<file path="src/rtl/dram_ru6_pkg.sv">
// dram_ru6_pkg: shared states, widths and address slice helpers; REF_* states exist only with DRAM_REFRESH_EN
package dram_ru6_pkg;
   localparam int MA_W   = 7;
   localparam int ADDR_W = 14;
   localparam int DATA_W = 16;
   localparam int LANES  = 2;
   typedef enum logic [2:0] {
      S_IDLE, S_ROW_SET, S_RAS, S_COL_SET, S_CAS, S_PRE
`ifdef DRAM_REFRESH_EN
      , S_REF_SET, S_REF_RAS
`endif
   } state_t;
   function automatic logic [MA_W-1:0] row_of(input logic [ADDR_W-1:0] a);
      return a[MA_W-1:0];
   endfunction
   function automatic logic [MA_W-1:0] col_of(input logic [ADDR_W-1:0] a);
      return a[ADDR_W-1:MA_W];
   endfunction
endpackage

</file>
<file path="src/rtl/dram_refresh_timer.sv">
// dram_refresh_timer: refresh interval counter, pending flag and RAS-only row counter (used with DRAM_REFRESH_EN)
module dram_refresh_timer
   import dram_ru6_pkg::*;
#(
   parameter int REF_PERIOD = 64
) (
   input  logic            pin_clk,
   input  logic            pin_rst_n,
   input  logic            i_advance,
   output logic            o_ref_pend,
   output logic [MA_W-1:0] o_row
);
   logic [15:0]     r_cnt;
   logic            r_pend;
   logic [MA_W-1:0] r_row;
   logic            w_wrap;
   assign w_wrap     = r_cnt == 16'(REF_PERIOD - 1);
   assign o_ref_pend = r_pend;
   assign o_row      = r_row;
   // count the interval, raise pending at each wrap and retire it when a refresh completes
   always_ff @(posedge pin_clk or negedge pin_rst_n) begin
      if (!pin_rst_n) begin
         r_cnt  <= '0;
         r_pend <= 1'b0;
         r_row  <= '0;
      end else begin
         r_cnt  <= w_wrap ? '0 : r_cnt + 16'd1;
         r_pend <= w_wrap | (r_pend & ~i_advance);
         r_row  <= i_advance ? r_row + 7'd1 : r_row;
      end
   end
endmodule

</file>
<file path="src/rtl/dram_ctrl_ru6.sv">
// dram_ctrl_ru6: RU6 DRAM sequencer (row/col mux, RAS/CAS/WE timing, read capture); refresh via DRAM_REFRESH_EN
module dram_ctrl_ru6
   import dram_ru6_pkg::*;
#(
   parameter int RCD        = 1,
   parameter int CAS_W      = 2,
   parameter int PRE        = 2,
   parameter int REF_PERIOD = 64
) (
   input  logic              pin_clk,
   input  logic              pin_rst_n,
   input  logic              req_valid,
   output logic              req_ready,
   input  logic              req_we,
   input  logic [ADDR_W-1:0] req_addr,
   input  logic [LANES-1:0]  req_be,
   input  logic [DATA_W-1:0] req_wdata,
   output logic              rsp_ack,
   output logic [DATA_W-1:0] rsp_rdata,
   output logic [MA_W-1:0]   ram_ma,
   output logic [DATA_W-1:0] ram_di,
   input  logic [DATA_W-1:0] ram_do,
   output logic              ram_ras_n,
   output logic [LANES-1:0]  ram_cas_n,
   output logic              ram_we_n
);
   state_t            r_state, w_nxt;
   logic [7:0]        r_cnt;
   logic              r_we;
   logic [ADDR_W-1:0] r_addr;
   logic [LANES-1:0]  r_be;
   logic [DATA_W-1:0] r_wdata;
   logic [MA_W-1:0]   r_ma, w_ma;
   logic              r_ras_n, w_ras_n;
   logic [LANES-1:0]  r_cas_n, w_cas_n;
   logic              r_we_n, w_we_n;
   logic [DATA_W-1:0] r_di, w_di;
   logic              r_ack;
   logic [DATA_W-1:0] r_rdata;
   logic              w_ref_pend;
   logic              w_xfer;
   logic              w_cas_end;
`ifdef DRAM_REFRESH_EN
   logic              w_advance;
   logic [MA_W-1:0]   w_ref_row;
   assign w_advance = (r_state == S_REF_RAS) && (w_nxt != S_REF_RAS);
   dram_refresh_timer #(.REF_PERIOD(REF_PERIOD)) u_refresh (
      .pin_clk    (pin_clk),
      .pin_rst_n  (pin_rst_n),
      .i_advance  (w_advance),
      .o_ref_pend (w_ref_pend),
      .o_row      (w_ref_row)
   );
`else
   logic              w_unused_ref;
   assign w_ref_pend   = 1'b0;
   assign w_unused_ref = REF_PERIOD != 0;
`endif
   assign req_ready = (r_state == S_IDLE) & ~w_ref_pend;
   assign w_xfer    = req_valid & req_ready;
   assign w_cas_end = (r_state == S_CAS) && (w_nxt == S_PRE);
   assign ram_ma    = r_ma;
   assign ram_di    = r_di;
   assign ram_ras_n = r_ras_n;
   assign ram_cas_n = r_cas_n;
   assign ram_we_n  = r_we_n;
   assign rsp_ack   = r_ack;
   assign rsp_rdata = r_rdata;
   // next state: pending refresh beats a new request in IDLE; timed states leave on their last clock
   always_comb begin
      w_nxt = r_state;
      case (r_state)
         S_IDLE: begin
`ifdef DRAM_REFRESH_EN
            if (w_ref_pend) w_nxt = S_REF_SET;
            else
`endif
            if (w_xfer) w_nxt = S_ROW_SET;
         end
         S_ROW_SET: w_nxt = S_RAS;
         S_RAS:     w_nxt = (r_cnt == 8'(RCD - 1)) ? S_COL_SET : S_RAS;
         S_COL_SET: w_nxt = S_CAS;
         S_CAS:     w_nxt = (r_cnt == 8'(CAS_W - 1)) ? S_PRE : S_CAS;
         S_PRE:     w_nxt = (r_cnt == 8'(PRE - 1)) ? S_IDLE : S_PRE;
`ifdef DRAM_REFRESH_EN
         S_REF_SET: w_nxt = S_REF_RAS;
         S_REF_RAS: w_nxt = (r_cnt == 8'(RCD + CAS_W - 1)) ? S_PRE : S_REF_RAS;
`endif
         default:   w_nxt = S_IDLE;
      endcase
   end
   // pin values for the state being entered, so they are registered and glitch-free
   always_comb begin
      w_ma    = r_ma;
      w_ras_n = 1'b1;
      w_cas_n = '1;
      w_we_n  = 1'b1;
      w_di    = r_di;
      case (w_nxt)
         S_ROW_SET: w_ma = row_of(req_addr);
         S_RAS:     w_ras_n = 1'b0;
         S_COL_SET: begin
            w_ras_n = 1'b0;
            w_ma    = col_of(r_addr);
            w_we_n  = ~r_we;
            w_di    = r_wdata;
         end
         S_CAS: begin
            w_ras_n = 1'b0;
            w_we_n  = ~r_we;
            w_cas_n = r_we ? ~r_be : '0;
         end
`ifdef DRAM_REFRESH_EN
         S_REF_SET: w_ma = w_ref_row;
         S_REF_RAS: w_ras_n = 1'b0;
`endif
         default: ;
      endcase
   end
   // state, phase counter, request capture, pins, ack pulse and read capture at the end of CAS
   always_ff @(posedge pin_clk or negedge pin_rst_n) begin
      if (!pin_rst_n) begin
         r_state <= S_IDLE;
         r_cnt   <= '0;
         r_we    <= 1'b0;
         r_addr  <= '0;
         r_be    <= '0;
         r_wdata <= '0;
         r_ma    <= '0;
         r_ras_n <= 1'b1;
         r_cas_n <= '1;
         r_we_n  <= 1'b1;
         r_di    <= '0;
         r_ack   <= 1'b0;
         r_rdata <= '0;
      end else begin
         r_state <= w_nxt;
         r_cnt   <= (w_nxt != r_state) ? 8'd0 : r_cnt + 8'd1;
         r_we    <= w_xfer ? req_we : r_we;
         r_addr  <= w_xfer ? req_addr : r_addr;
         r_be    <= w_xfer ? req_be : r_be;
         r_wdata <= w_xfer ? req_wdata : r_wdata;
         r_ma    <= w_ma;
         r_ras_n <= w_ras_n;
         r_cas_n <= w_cas_n;
         r_we_n  <= w_we_n;
         r_di    <= w_di;
         r_ack   <= w_cas_end;
         r_rdata <= (w_cas_end && !r_we) ? ram_do : r_rdata;
      end
   end
endmodule
</file>
<file path="config.mk">
export PLATFORM = ihp-sg13g2
export DESIGN_NAME = dram_ctrl_ru6
export DESIGN_NICKNAME = d
export VERILOG_FILES = /design/src/rtl/dram_ru6_pkg.sv /design/src/rtl/dram_refresh_timer.sv /design/src/rtl/dram_ctrl_ru6.sv
export SDC_FILE = /design/constraint.sdc
export NUM_CORES = 1
export LEC_CHECK = 0
export ABC_AREA = 1
export BUFFER_PORTS_ARGS = -buffer_cell sg13g2_buf_2
export CORE_ASPECT_RATIO = 0.75
export CORE_MARGIN = 24
export CORE_UTILIZATION = 26
export CTS_BUF_LIST = sg13g2_buf_4 sg13g2_buf_8
export CTS_CLUSTER_DIAMETER = 40
export DETAILED_ROUTE_END_ITERATION = 12
export GPL_TIMING_DRIVEN = 1
export SLEW_MARGIN = 15
export SYNTH_ARGS = -nofsm -noshare
export SYNTH_HDL_FRONTEND = slang
export SYNTH_HIERARCHICAL = 1
export SYNTH_SLANG_ARGS = --single-unit
export TNS_END_PERCENT = 5
</file>
<file path="constraint.sdc">
create_clock -name pin_clk -period 1 [get_ports pin_clk]
set_input_delay 0.15 -clock pin_clk [delete_from_list [all_inputs] [get_ports pin_clk]]
set_output_delay 0.15 -clock pin_clk [all_outputs]
set_load 0.1 [all_outputs]
</file>
==> reports/qor.csv, run 1 <==
metric;value;unit
hold_sp;req_wdata[14];
H-tree depth;4;
outcome;complete, but fails checks;
DP Wirelength;10300;µm
Clk Latency, worst-skew pair;0.23;ns
vias in the first global route;2795;
total CTS buffers;17;
post-synthesis mux area share;7.77;%
die height;179;µm
reg2reg end;rsp_rdata[2];
clock sinks;81;
kind of critical path;register to register;
minimum clock period;1.06;ns
TritonCTS clock tree;built;
Final Net Count;530;
Rows;34;
Ports;97;
CP max stage cell;dfrbpq_2;
Final setup viols;42;
number of vias per cell;5.19;
Syn Area/Cell;20.5;µm²
CP Data Required Time;1.11;ns
Yosys cell types;24;
most frequent CP cell;nand2_2;
Post-Syn Instances;292;
CTS Buffer Depth;2;
GRT Metal4 Usage;0;%
final wirelength;13100;µm
Syn Std Cell Area;5980;µm²
Port-buffer cells;96;
die width;223;µm
# fillers;1420;
multi-input logic area;1760;µm²
maximum vdd ir drop;25.0;mV
xor/xnor share of the synthesized area;1.46;%
worst path buffer plus inverter count;2;
first-pass GRT wire length;19600;µm
share of layout cells above drive strength 1;40.3;%
Final Core Density;36.9;%
max-fanout violation count;1;
global route overflow;0;
WHS Endpoint;r_wdata[14];
hold_buf cts;0;
Seq cells post-synth;81;
antenna-violating nets left;0;
flop2flop setup slack;-0.06;ns
WL/cell;26.6;µm
# Max-Cap Violations;0;
Metal3 Track Usage GR;7.27;%
via count;2548;
Area after DPL;7410;µm²
Worst-path clk slew;0.03;ns
crit path cell chain;nor2_2, nand2_2, nor2b_2, nand2_2, nor2_2, nand2_2, buf_8, buf_8, mux2_2;
clock skew;0.00994;ns
Startpoint Class;register;
tap cells;0;
RSZ-0062 raised after global routing;yes;
Initial Utilization;26.6;%
simple-gate area share of the yosys netlist;10.4;%
Fmax;942;MHz
most utilized layer in the global route result;Metal2;
Slew @ Worst Pin;0.223;ns
area growth from synthesis to layout;38.7;%
LEAKAGE;0.942;µW
initial antenna violation count;0;
final worst slack;-0.0618;ns
Data arrival, critical path;1.17;ns
Top Family by Delay on Critical Path;simple AND/OR/NAND/NOR gates;
type of the worst min-delay path;input port to register;
fin. max-slew vios;0;
Post-Layout Cell Count;491;
Die Area;40000;µm²
Yosys warnings;3;
Pwr Density;1840;nW/µm²
FF-to-FF Start;r_cnt[1];
most common cell after layout, fill and taps aside;buf_2;
failing checks;fanout limit, setup timing;
register area share after synthesis;66.4;%
largest family of logic cells by synthesized area;simple AND/OR/NAND/NOR gates;
Final Hold Fails;0;
Placer Congestion;0.539;
FF/Latch Area;3980;µm²
Diodes inserted;0;
Pre-antenna DRT Iters;4;
Worst Reg-to-Reg Cells;9;
most frequent cells in the layout;buf_2, dfrbpq_1, inv_1;
WHS Path Cells;3;
Cell Count Post-Placement;451;
Compound-Gate Fraction of Synth Area;8.41;%
CP Launch Point;r_cnt[1];
TNS Setup;-1.21;ns
Global Route Usage Sum;4.47;%
post-layout instance area;8290;µm²
GR Metal2 Demand/Resource;11.0;%
Final period util;106;%
max incr delay on CP;0.19;ns
Core Footprint;22500;µm²
initial drt markers;86;
clk root buf;buf_8;
DR DRC count;0;
CP endpoint kind;register;
pin count of the biggest net entering global routing;17;
Max-slew headroom;91.1;%
Crit Path Max Fanout;8;
Synthesized Nets;344;
==> worst min-delay path: stages <==
cell	delay [ns]
buf_2	0.06
nor2_2	0.05
a21oi_1	0.03
==> what timing repair did <==
item | 4_1_cts | 5_1_grt
setup endpoints to repair | 59 | 69
pin swaps | 4 | 11
setup buffers | 1 | 7
resized for setup | 23 | 41
==> worst max path at each step <==
stage                         to  slack, ns  cells past startpoint
detailed placement      r_cnt[0]      -0.15                      8
CTS                 rsp_rdata[2]      -0.12                      8
global placement    rsp_rdata[2]      -0.10                      8
global route            r_cnt[7]      -0.12                      8
floorplan               r_cnt[0]      -0.41                      8
finish              rsp_rdata[2]      -0.06                      9
==> stage by stage <==
| step | hold WS (ns) | setup slack [ns] | power [µW] |
|---|---|---|---|
| floorplan | 0.247 | -0.406 | 11100 |
| global placement | 0.277 | -0.102 | 12600 |
| detailed placement | 0.281 | -0.150 | 12700 |
| CTS | 0.0840 | -0.120 | 15100 |
| global route | 0.0707 | -0.121 | 15900 |
| finish | 0.0965 | -0.0618 | 15200 |
==> flip-flops by register name, indices dropped and copies added (netlist names) <==
register and cells:
r_addr 7, r_be 2, r_cnt 8, r_state 3, r_wdata 16, r_we 1, ram_cas_n 2, ram_di 16
ram_ma 7, ram_ras_n 1, ram_we_n 1, rsp_ack 1, rsp_rdata 16
==> cells by family after synthesis <==
group,count (synthesis)
DFF,81
and+or+nand+nor,77
AOI/OAI and AO/OA,54
buffers and inverters,49
muxes,25
xor gates and xnor gates,6
==> power breakdown <==
group	total [µW]	internal [µW]	switching, µW
Combinational	6310	1880	4430
Sequential	6770	6360	409
Clock	2160	1280	881
==> per-layer routing <==
layer / vias up / wire length (µm)
Metal5: - / 0
Metal2: 1131 / 7320
Metal1: 1403 / -
Metal4: 0 / 50
Metal3: 14 / 5710
==> synth_stat cells, drive strengths merged <==
library cell,number,area [µm²]
a21oi,23,209
a22oi,7,75.9
buf,11,118
dfrbpq,81,3970
inv,38,216
mux2,25,464
nand2,30,232
nand2b,3,27.2
nand3,3,27.2
nand4,2,21.8
nor2,35,265
nor2b,1,12.7
nor3,3,34.5
o21ai,24,218
xnor2,5,72.6
xor2,1,14.5
==> cell type report <==
cell class,count,area share (%)
Clock buffer,17,4.84
Inverter,38,2.67
Sequential cell,81,48.0
Multi-Input combinational cell,162,21.3
Clock inverter,15,0.985
Timing Repair Buffer,178,22.2
Power figures use the tool's default switching activity.
==> run 2: changes to the inputs <==
--- a/config.mk
+++ b/config.mk
@@ -9,11 +9,12 @@
 export BUFFER_PORTS_ARGS = -buffer_cell sg13g2_buf_2
 export CORE_ASPECT_RATIO = 0.75
 export CORE_MARGIN = 24
-export CORE_UTILIZATION = 26
+export CORE_UTILIZATION = 40
 export CTS_BUF_LIST = sg13g2_buf_4 sg13g2_buf_8
 export CTS_CLUSTER_DIAMETER = 40
 export DETAILED_ROUTE_END_ITERATION = 12
 export GPL_TIMING_DRIVEN = 1
+export PLACE_DENSITY = 0.67
 export SLEW_MARGIN = 15
 export SYNTH_ARGS = -nofsm -noshare
 export SYNTH_HDL_FRONTEND = slang
==> reports/qor.csv, run 2 (same netlist as run 1, synthesis figures left out) <==
metric;value;unit
Crit Path Max Fanout;8;
Pwr Density;1860;nW/µm²
hold_sp;req_be[0];
CP Depth;8;
type of the worst min-delay path;input port to register;
FF/Latch Area;3980;µm²
Global Route Usage Sum;5.97;%
share of layout cells above drive strength 1;39.8;%
Ports;97;
failing checks;fanout limit, setup timing;
Area after DPL;7320;µm²
H-tree depth;4;
tap cells;0;
worst path buffer plus inverter count;4;
Post-Layout Cell Count;490;
most common cell after layout, fill and taps aside;buf_2;
final worst slack;-0.0803;ns
die height;154;µm
outcome;complete, but fails checks;
most frequent cells in the layout;buf_2, dfrbpq_1, inv_1;
CP endpoint;ram_di[0];
max-fanout violation count;1;
Max-slew headroom;90.7;%
via count;2591;
clock skew;0.00569;ns
# fillers;748;
RSZ-0062 raised after global routing;yes;
reg2reg end;ram_di[0];
Slew @ Worst Pin;0.234;ns
global route overflow;0;
# Max-Cap Violations;0;
fin. max-slew vios;0;
CP Data Required Time;1.09;ns
post-layout instance area;8190;µm²
Rows;27;
max incr delay on CP;0.20;ns
Clk Latency, worst-skew pair;0.22;ns
DR DRC count;0;
Initial Utilization;41.5;%
Diodes inserted;0;
vias in the first global route;2871;
total CTS buffers;17;
Die Area;29100;µm²
multi-input logic area;1760;µm²
antenna-violating nets left;0;
Worst-path clk slew;0.03;ns
LEAKAGE;0.454;µW
DP Wirelength;9880;µm
Port-buffer cells;96;
Final setup viols;51;
area growth from synthesis to layout;37.1;%
hold_buf cts;0;
Cell Count Post-Placement;441;
maximum vdd ir drop;24.1;mV
Core Footprint;14400;µm²
CTS Buffer Depth;2;
number of vias per cell;5.29;
kind of critical path;register to register;
Fmax;926;MHz
final wirelength;12800;µm
CP Launch Point;r_state[1];
Final Hold Fails;0;
Pre-antenna DRT Iters;4;
Final Net Count;529;
Data arrival, critical path;1.17;ns
most frequent CP cell;buf_8;
Worst Reg-to-Reg Cells;8;
initial drt markers;103;
crit path cell chain;buf_1, nand3_1, nor2_2, nand2_2, buf_8, buf_8, buf_8, o21ai_1;
initial antenna violation count;0;
clk root buf;buf_8;
clock sinks;81;
die width;189;µm
first-pass GRT wire length;19500;µm
FF-to-FF Start;r_state[1];
Top Family by Delay on Critical Path;simple AND/OR/NAND/NOR gates;
TritonCTS clock tree;built;
Final period util;108;%
WL/cell;26.2;µm
CP max stage cell;dfrbpq_2;
CP endpoint kind;register;
Placer Congestion;0.548;
Startpoint Class;register;
minimum clock period;1.08;ns
pin count of the biggest net entering global routing;17;
flop2flop setup slack;-0.08;ns
[run 2: cell types whose count changed in the layout (fill, tap and decap cells not counted), moves of 2 or more]
cell,previous run,this run
buf_2,107,114
buf_4,8,5
buf_8,33,26
dfrbpq_1,75,73
dfrbpq_2,6,8
nand2_1,22,20
nand2_2,8,10
nor2_1,17,21
nor2_2,18,14
[run 2: how the worst min path moves through the flow]
stage	to	slack, ns	depth (start not counted)
finish	r_be[0]	0.10	3
floorplan	r_addr[10]	0.25	0
CTS	r_be[0]	0.08	3
global placement	ram_di[1]	0.28	2
detailed placement	ram_di[1]	0.28	2
global route	r_be[0]	0.08	3
[run 2: timing repair]
| item | in CTS | in global routing |
|---|---|---|
| resized for setup | 30 | 26 |
| setup buffers | 11 | 6 |
| setup endpoints to repair | 73 | 74 |
| endpoints found under the hold margin | 0 | 0 |
| pin swaps | 12 | 13 |
| gates cloned | 0 | 0 |
[run 2: where the power goes]
part	internal (µW)	switching, µW
Sequential	6360	409
Clock	1280	878
Combinational	1830	4470
[run 2: stage by stage]
stage / TNS (ns) / setup WS, ns / utilization, % / power [µW] / hold WS (ns)
finish: -2.12 / -0.0803 / 56.9 / 15200 / 0.102
global route: -6.64 / -0.183 / 56.9 / 15800 / 0.0767
CTS: -0.169 / -0.0248 / 55.6 / 15000 / 0.0806
detailed placement: -4.71 / -0.216 / 50.8 / 12600 / 0.280
global placement: -1.67 / -0.0792 / 50.8 / 12500 / 0.276
floorplan: -15.96 / -0.406 / - / 11100 / 0.247
[run 2: layout make-up]
type | count | share of cell area [%]
clock inverters | 15 | 0.997
flip-flops and latches | 81 | 48.6
multi-input cells | 162 | 21.4
repair buffers | 177 | 21.4
clock buffers | 17 | 4.89
inverters | 38 | 2.68
[run 2: metal layers]
metal	GRT usage, %	part of all wire, %	vias up	wire length (µm)
Metal5	0	0	-	0
Metal4	0.0614	1.3	0	170
Metal3	10.0	44	30	5690
Metal2	14.3	54	1164	6980
Metal1	-	-	1397	-
[run 2: worst reg2reg max path, stage delays in order, from the launching register on]
cell	delay, ns
dfrbpq_2	0.20
buf_1	0.07
nand3_1	0.13
nor2_2	0.11
nand2_2	0.09
buf_8	0.09
buf_8	0.08
buf_8	0.08
o21ai_1	0.09
==> run 3: changes to the inputs <==
--- a/config.mk
+++ b/config.mk
@@ -14,6 +14,7 @@
 export CTS_CLUSTER_DIAMETER = 40
 export DETAILED_ROUTE_END_ITERATION = 12
 export GPL_TIMING_DRIVEN = 1
+export HOLD_SLACK_MARGIN = 0.1
 export PLACE_DENSITY = 0.67
 export SLEW_MARGIN = 15
 export SYNTH_ARGS = -nofsm -noshare
==> constraint.sdc (replaced) <==
create_clock -name pin_clk -period 1 [get_ports pin_clk]
set_input_delay 0 -clock pin_clk [delete_from_list [all_inputs] [get_ports pin_clk]]
set_output_delay 0 -clock pin_clk [all_outputs]
set_load 0.1 [all_outputs]
==> reports/qor.csv, run 3 (same netlist as run 1, synthesis figures left out) <==
metric;value;unit
kind of critical path;register to register;
outcome;complete, but fails checks;
Internal;9490;µW
Comb power frac;41.0;%
pin count of the biggest net entering global routing;17;
dpl ws;-0.197;ns
clk root buf;buf_8;
antenna-violating nets left;0;
worst path buffer plus inverter count;4;
Final Hold Fails;0;
maximum vdd ir drop;24.8;mV
Startpoint Class;register;
type of the worst min-delay path;input port to register;
Max-slew headroom;91.0;%
Placer Congestion;0.553;
Diodes inserted;0;
crit path cell chain;nor2_2, nor2b_2, buf_8, nand2_2, buf_8, buf_16, buf_4, o21ai_1;
initial drt markers;89;
Area after DPL;7310;µm²
Slew @ Worst Pin;0.225;ns
Final period util;106;%
TNS Setup;-1.47;ns
die width;189;µm
Global Route Usage Sum;5.92;%
minimum clock period;1.06;ns
Pwr Total;15100;µW
# Max-Cap Violations;0;
DP Wirelength;9350;µm
Sw Ratio;37.3;%
Metal3 Track Usage GR;9.26;%
most utilized layer in the global route result;Metal2;
multi-input logic area;1720;µm²
post-layout instance area;8880;µm²
Data arrival, critical path;1.15;ns
Ports;97;
final worst slack;-0.0601;ns
GR Metal2 Demand/Resource;15.1;%
Rows;27;
Initial Utilization;41.5;%
CP Data Required Time;1.09;ns
clock share of power;14.2;%
fin. max-slew vios;0;
max incr delay on CP;0.19;ns
vias in the first global route;2939;
area growth from synthesis to layout;48.6;%
total CTS buffers;17;
Final Core Density;61.7;%
Net Switching;5640;µW
H-tree depth;4;
die height;154;µm
most common cell after layout, fill and taps aside;buf_2;
Seq pwr share;44.7;%
Die Area;29100;µm²
LEAKAGE;0.423;µW
Final setup viols;45;
Clk Latency, worst-skew pair;0.23;ns
failing checks;fanout limit, setup timing;
CP max stage cell;dfrbpq_2;
CTS Buffer Depth;2;
Worst-path clk slew;0.03;ns
clock skew;0.00498;ns
# fillers;713;
DR DRC count;0;
most frequent CP cell;buf_8;
Final Net Count;566;
RSZ-0062 raised after global routing;yes;
Crit Path Max Fanout;8;
initial antenna violation count;0;
Pwr Density;1700;nW/µm²
most frequent cells in the layout;buf_2, dfrbpq_1, dlygate4sd3_1;
share of layout cells above drive strength 1;33.2;%
TritonCTS clock tree;built;
first-pass GRT wire length;19300;µm
clock sinks;81;
global route overflow;0;
Pre-antenna DRT Iters;4;
number of vias per cell;5.12;
tap cells;0;
Top Family by Delay on Critical Path;buffers and inverters;
Port-buffer cells;96;
FF/Latch Area;3970;µm²
max-fanout violation count;1;
final wirelength;12600;µm
Core Footprint;14400;µm²
CP endpoint kind;register;
Fmax;943;MHz
via count;2697;
WL/cell;24.0;µm
GRT Metal4 Usage;0;%
-- run 3: cell count changes in the layout (fill, tap and decap cells not counted), sizes merged --
cell	before	now
buf	194	181
dlygate4sd3	0	50
-- run 3: layout make-up --
class / count / share of cell area [%]
multi-input combinational: 162 / 19.4
timing repair buffer: 214 / 27.9
clock buffer: 17 / 4.52
inverter: 38 / 2.51
clock inverter: 15 / 0.919
sequential: 81 / 44.7
-- run 3: per-stage QoR --
step,hold slack [ns],std cells
after detailed placement,0.182,441
after CTS,0.108,524
after global placement,0.177,441
after floorplan,0.0970,292
final,0.114,527
after global routing,0.113,527
-- run 3: final timing paths --
path                       startpoint            end  slack, ns  cells after the start
setup reg to reg             r_cnt[4]      ram_di[8]      -0.06                      8
max in group asynchronous   pin_rst_n     r_wdata[5]       0.25                      4
hold reg to reg                  r_we   ram_cas_n[1]       0.28                      1
hold / removal              req_valid        r_be[1]       0.11                      4
setup / recovery             r_cnt[4]      ram_di[8]      -0.06                      8
min in group asynchronous   pin_rst_n  rsp_rdata[15]       0.40                      2
-- run 3: layer usage --
metal | up-vias | wire length, µm
Metal1 | 1470 | -
Metal2 | 1203 | 7090
Metal3 | 24 | 5410
Metal4 | 0 | 140
Metal5 | - | 0
-- run 3: worst reg2reg max path, stage by stage, from the launching register on --
cell      delay, ns
dfrbpq_2       0.19
nor2_2         0.07
nor2b_2        0.15
buf_8          0.10
nand2_2        0.07
buf_8          0.10
buf_16         0.08
buf_4          0.09
o21ai_1        0.09
-- run 3: power by group through the flow --
stage,combinational (µW),clock (µW),sequential [µW]
finish,6210,2150,6770
global route,6570,2340,6880
CTS,5950,2200,6760
detailed placement,5740,0,6800
global placement,5710,0,6760
floorplan,1720,0,9380
-- run 3: what timing repair did --
| action | 4_1_cts | 5_1_grt |
|---|---|---|
| pin swaps | 3 | 4 |
| hold endpoints to repair | 51 | 0 |
| endpoints found under the setup margin | 71 | 73 |
| setup buffers | 1 | 3 |
| hold buffers | 50 | 0 |
| resized for setup | 8 | 27 |
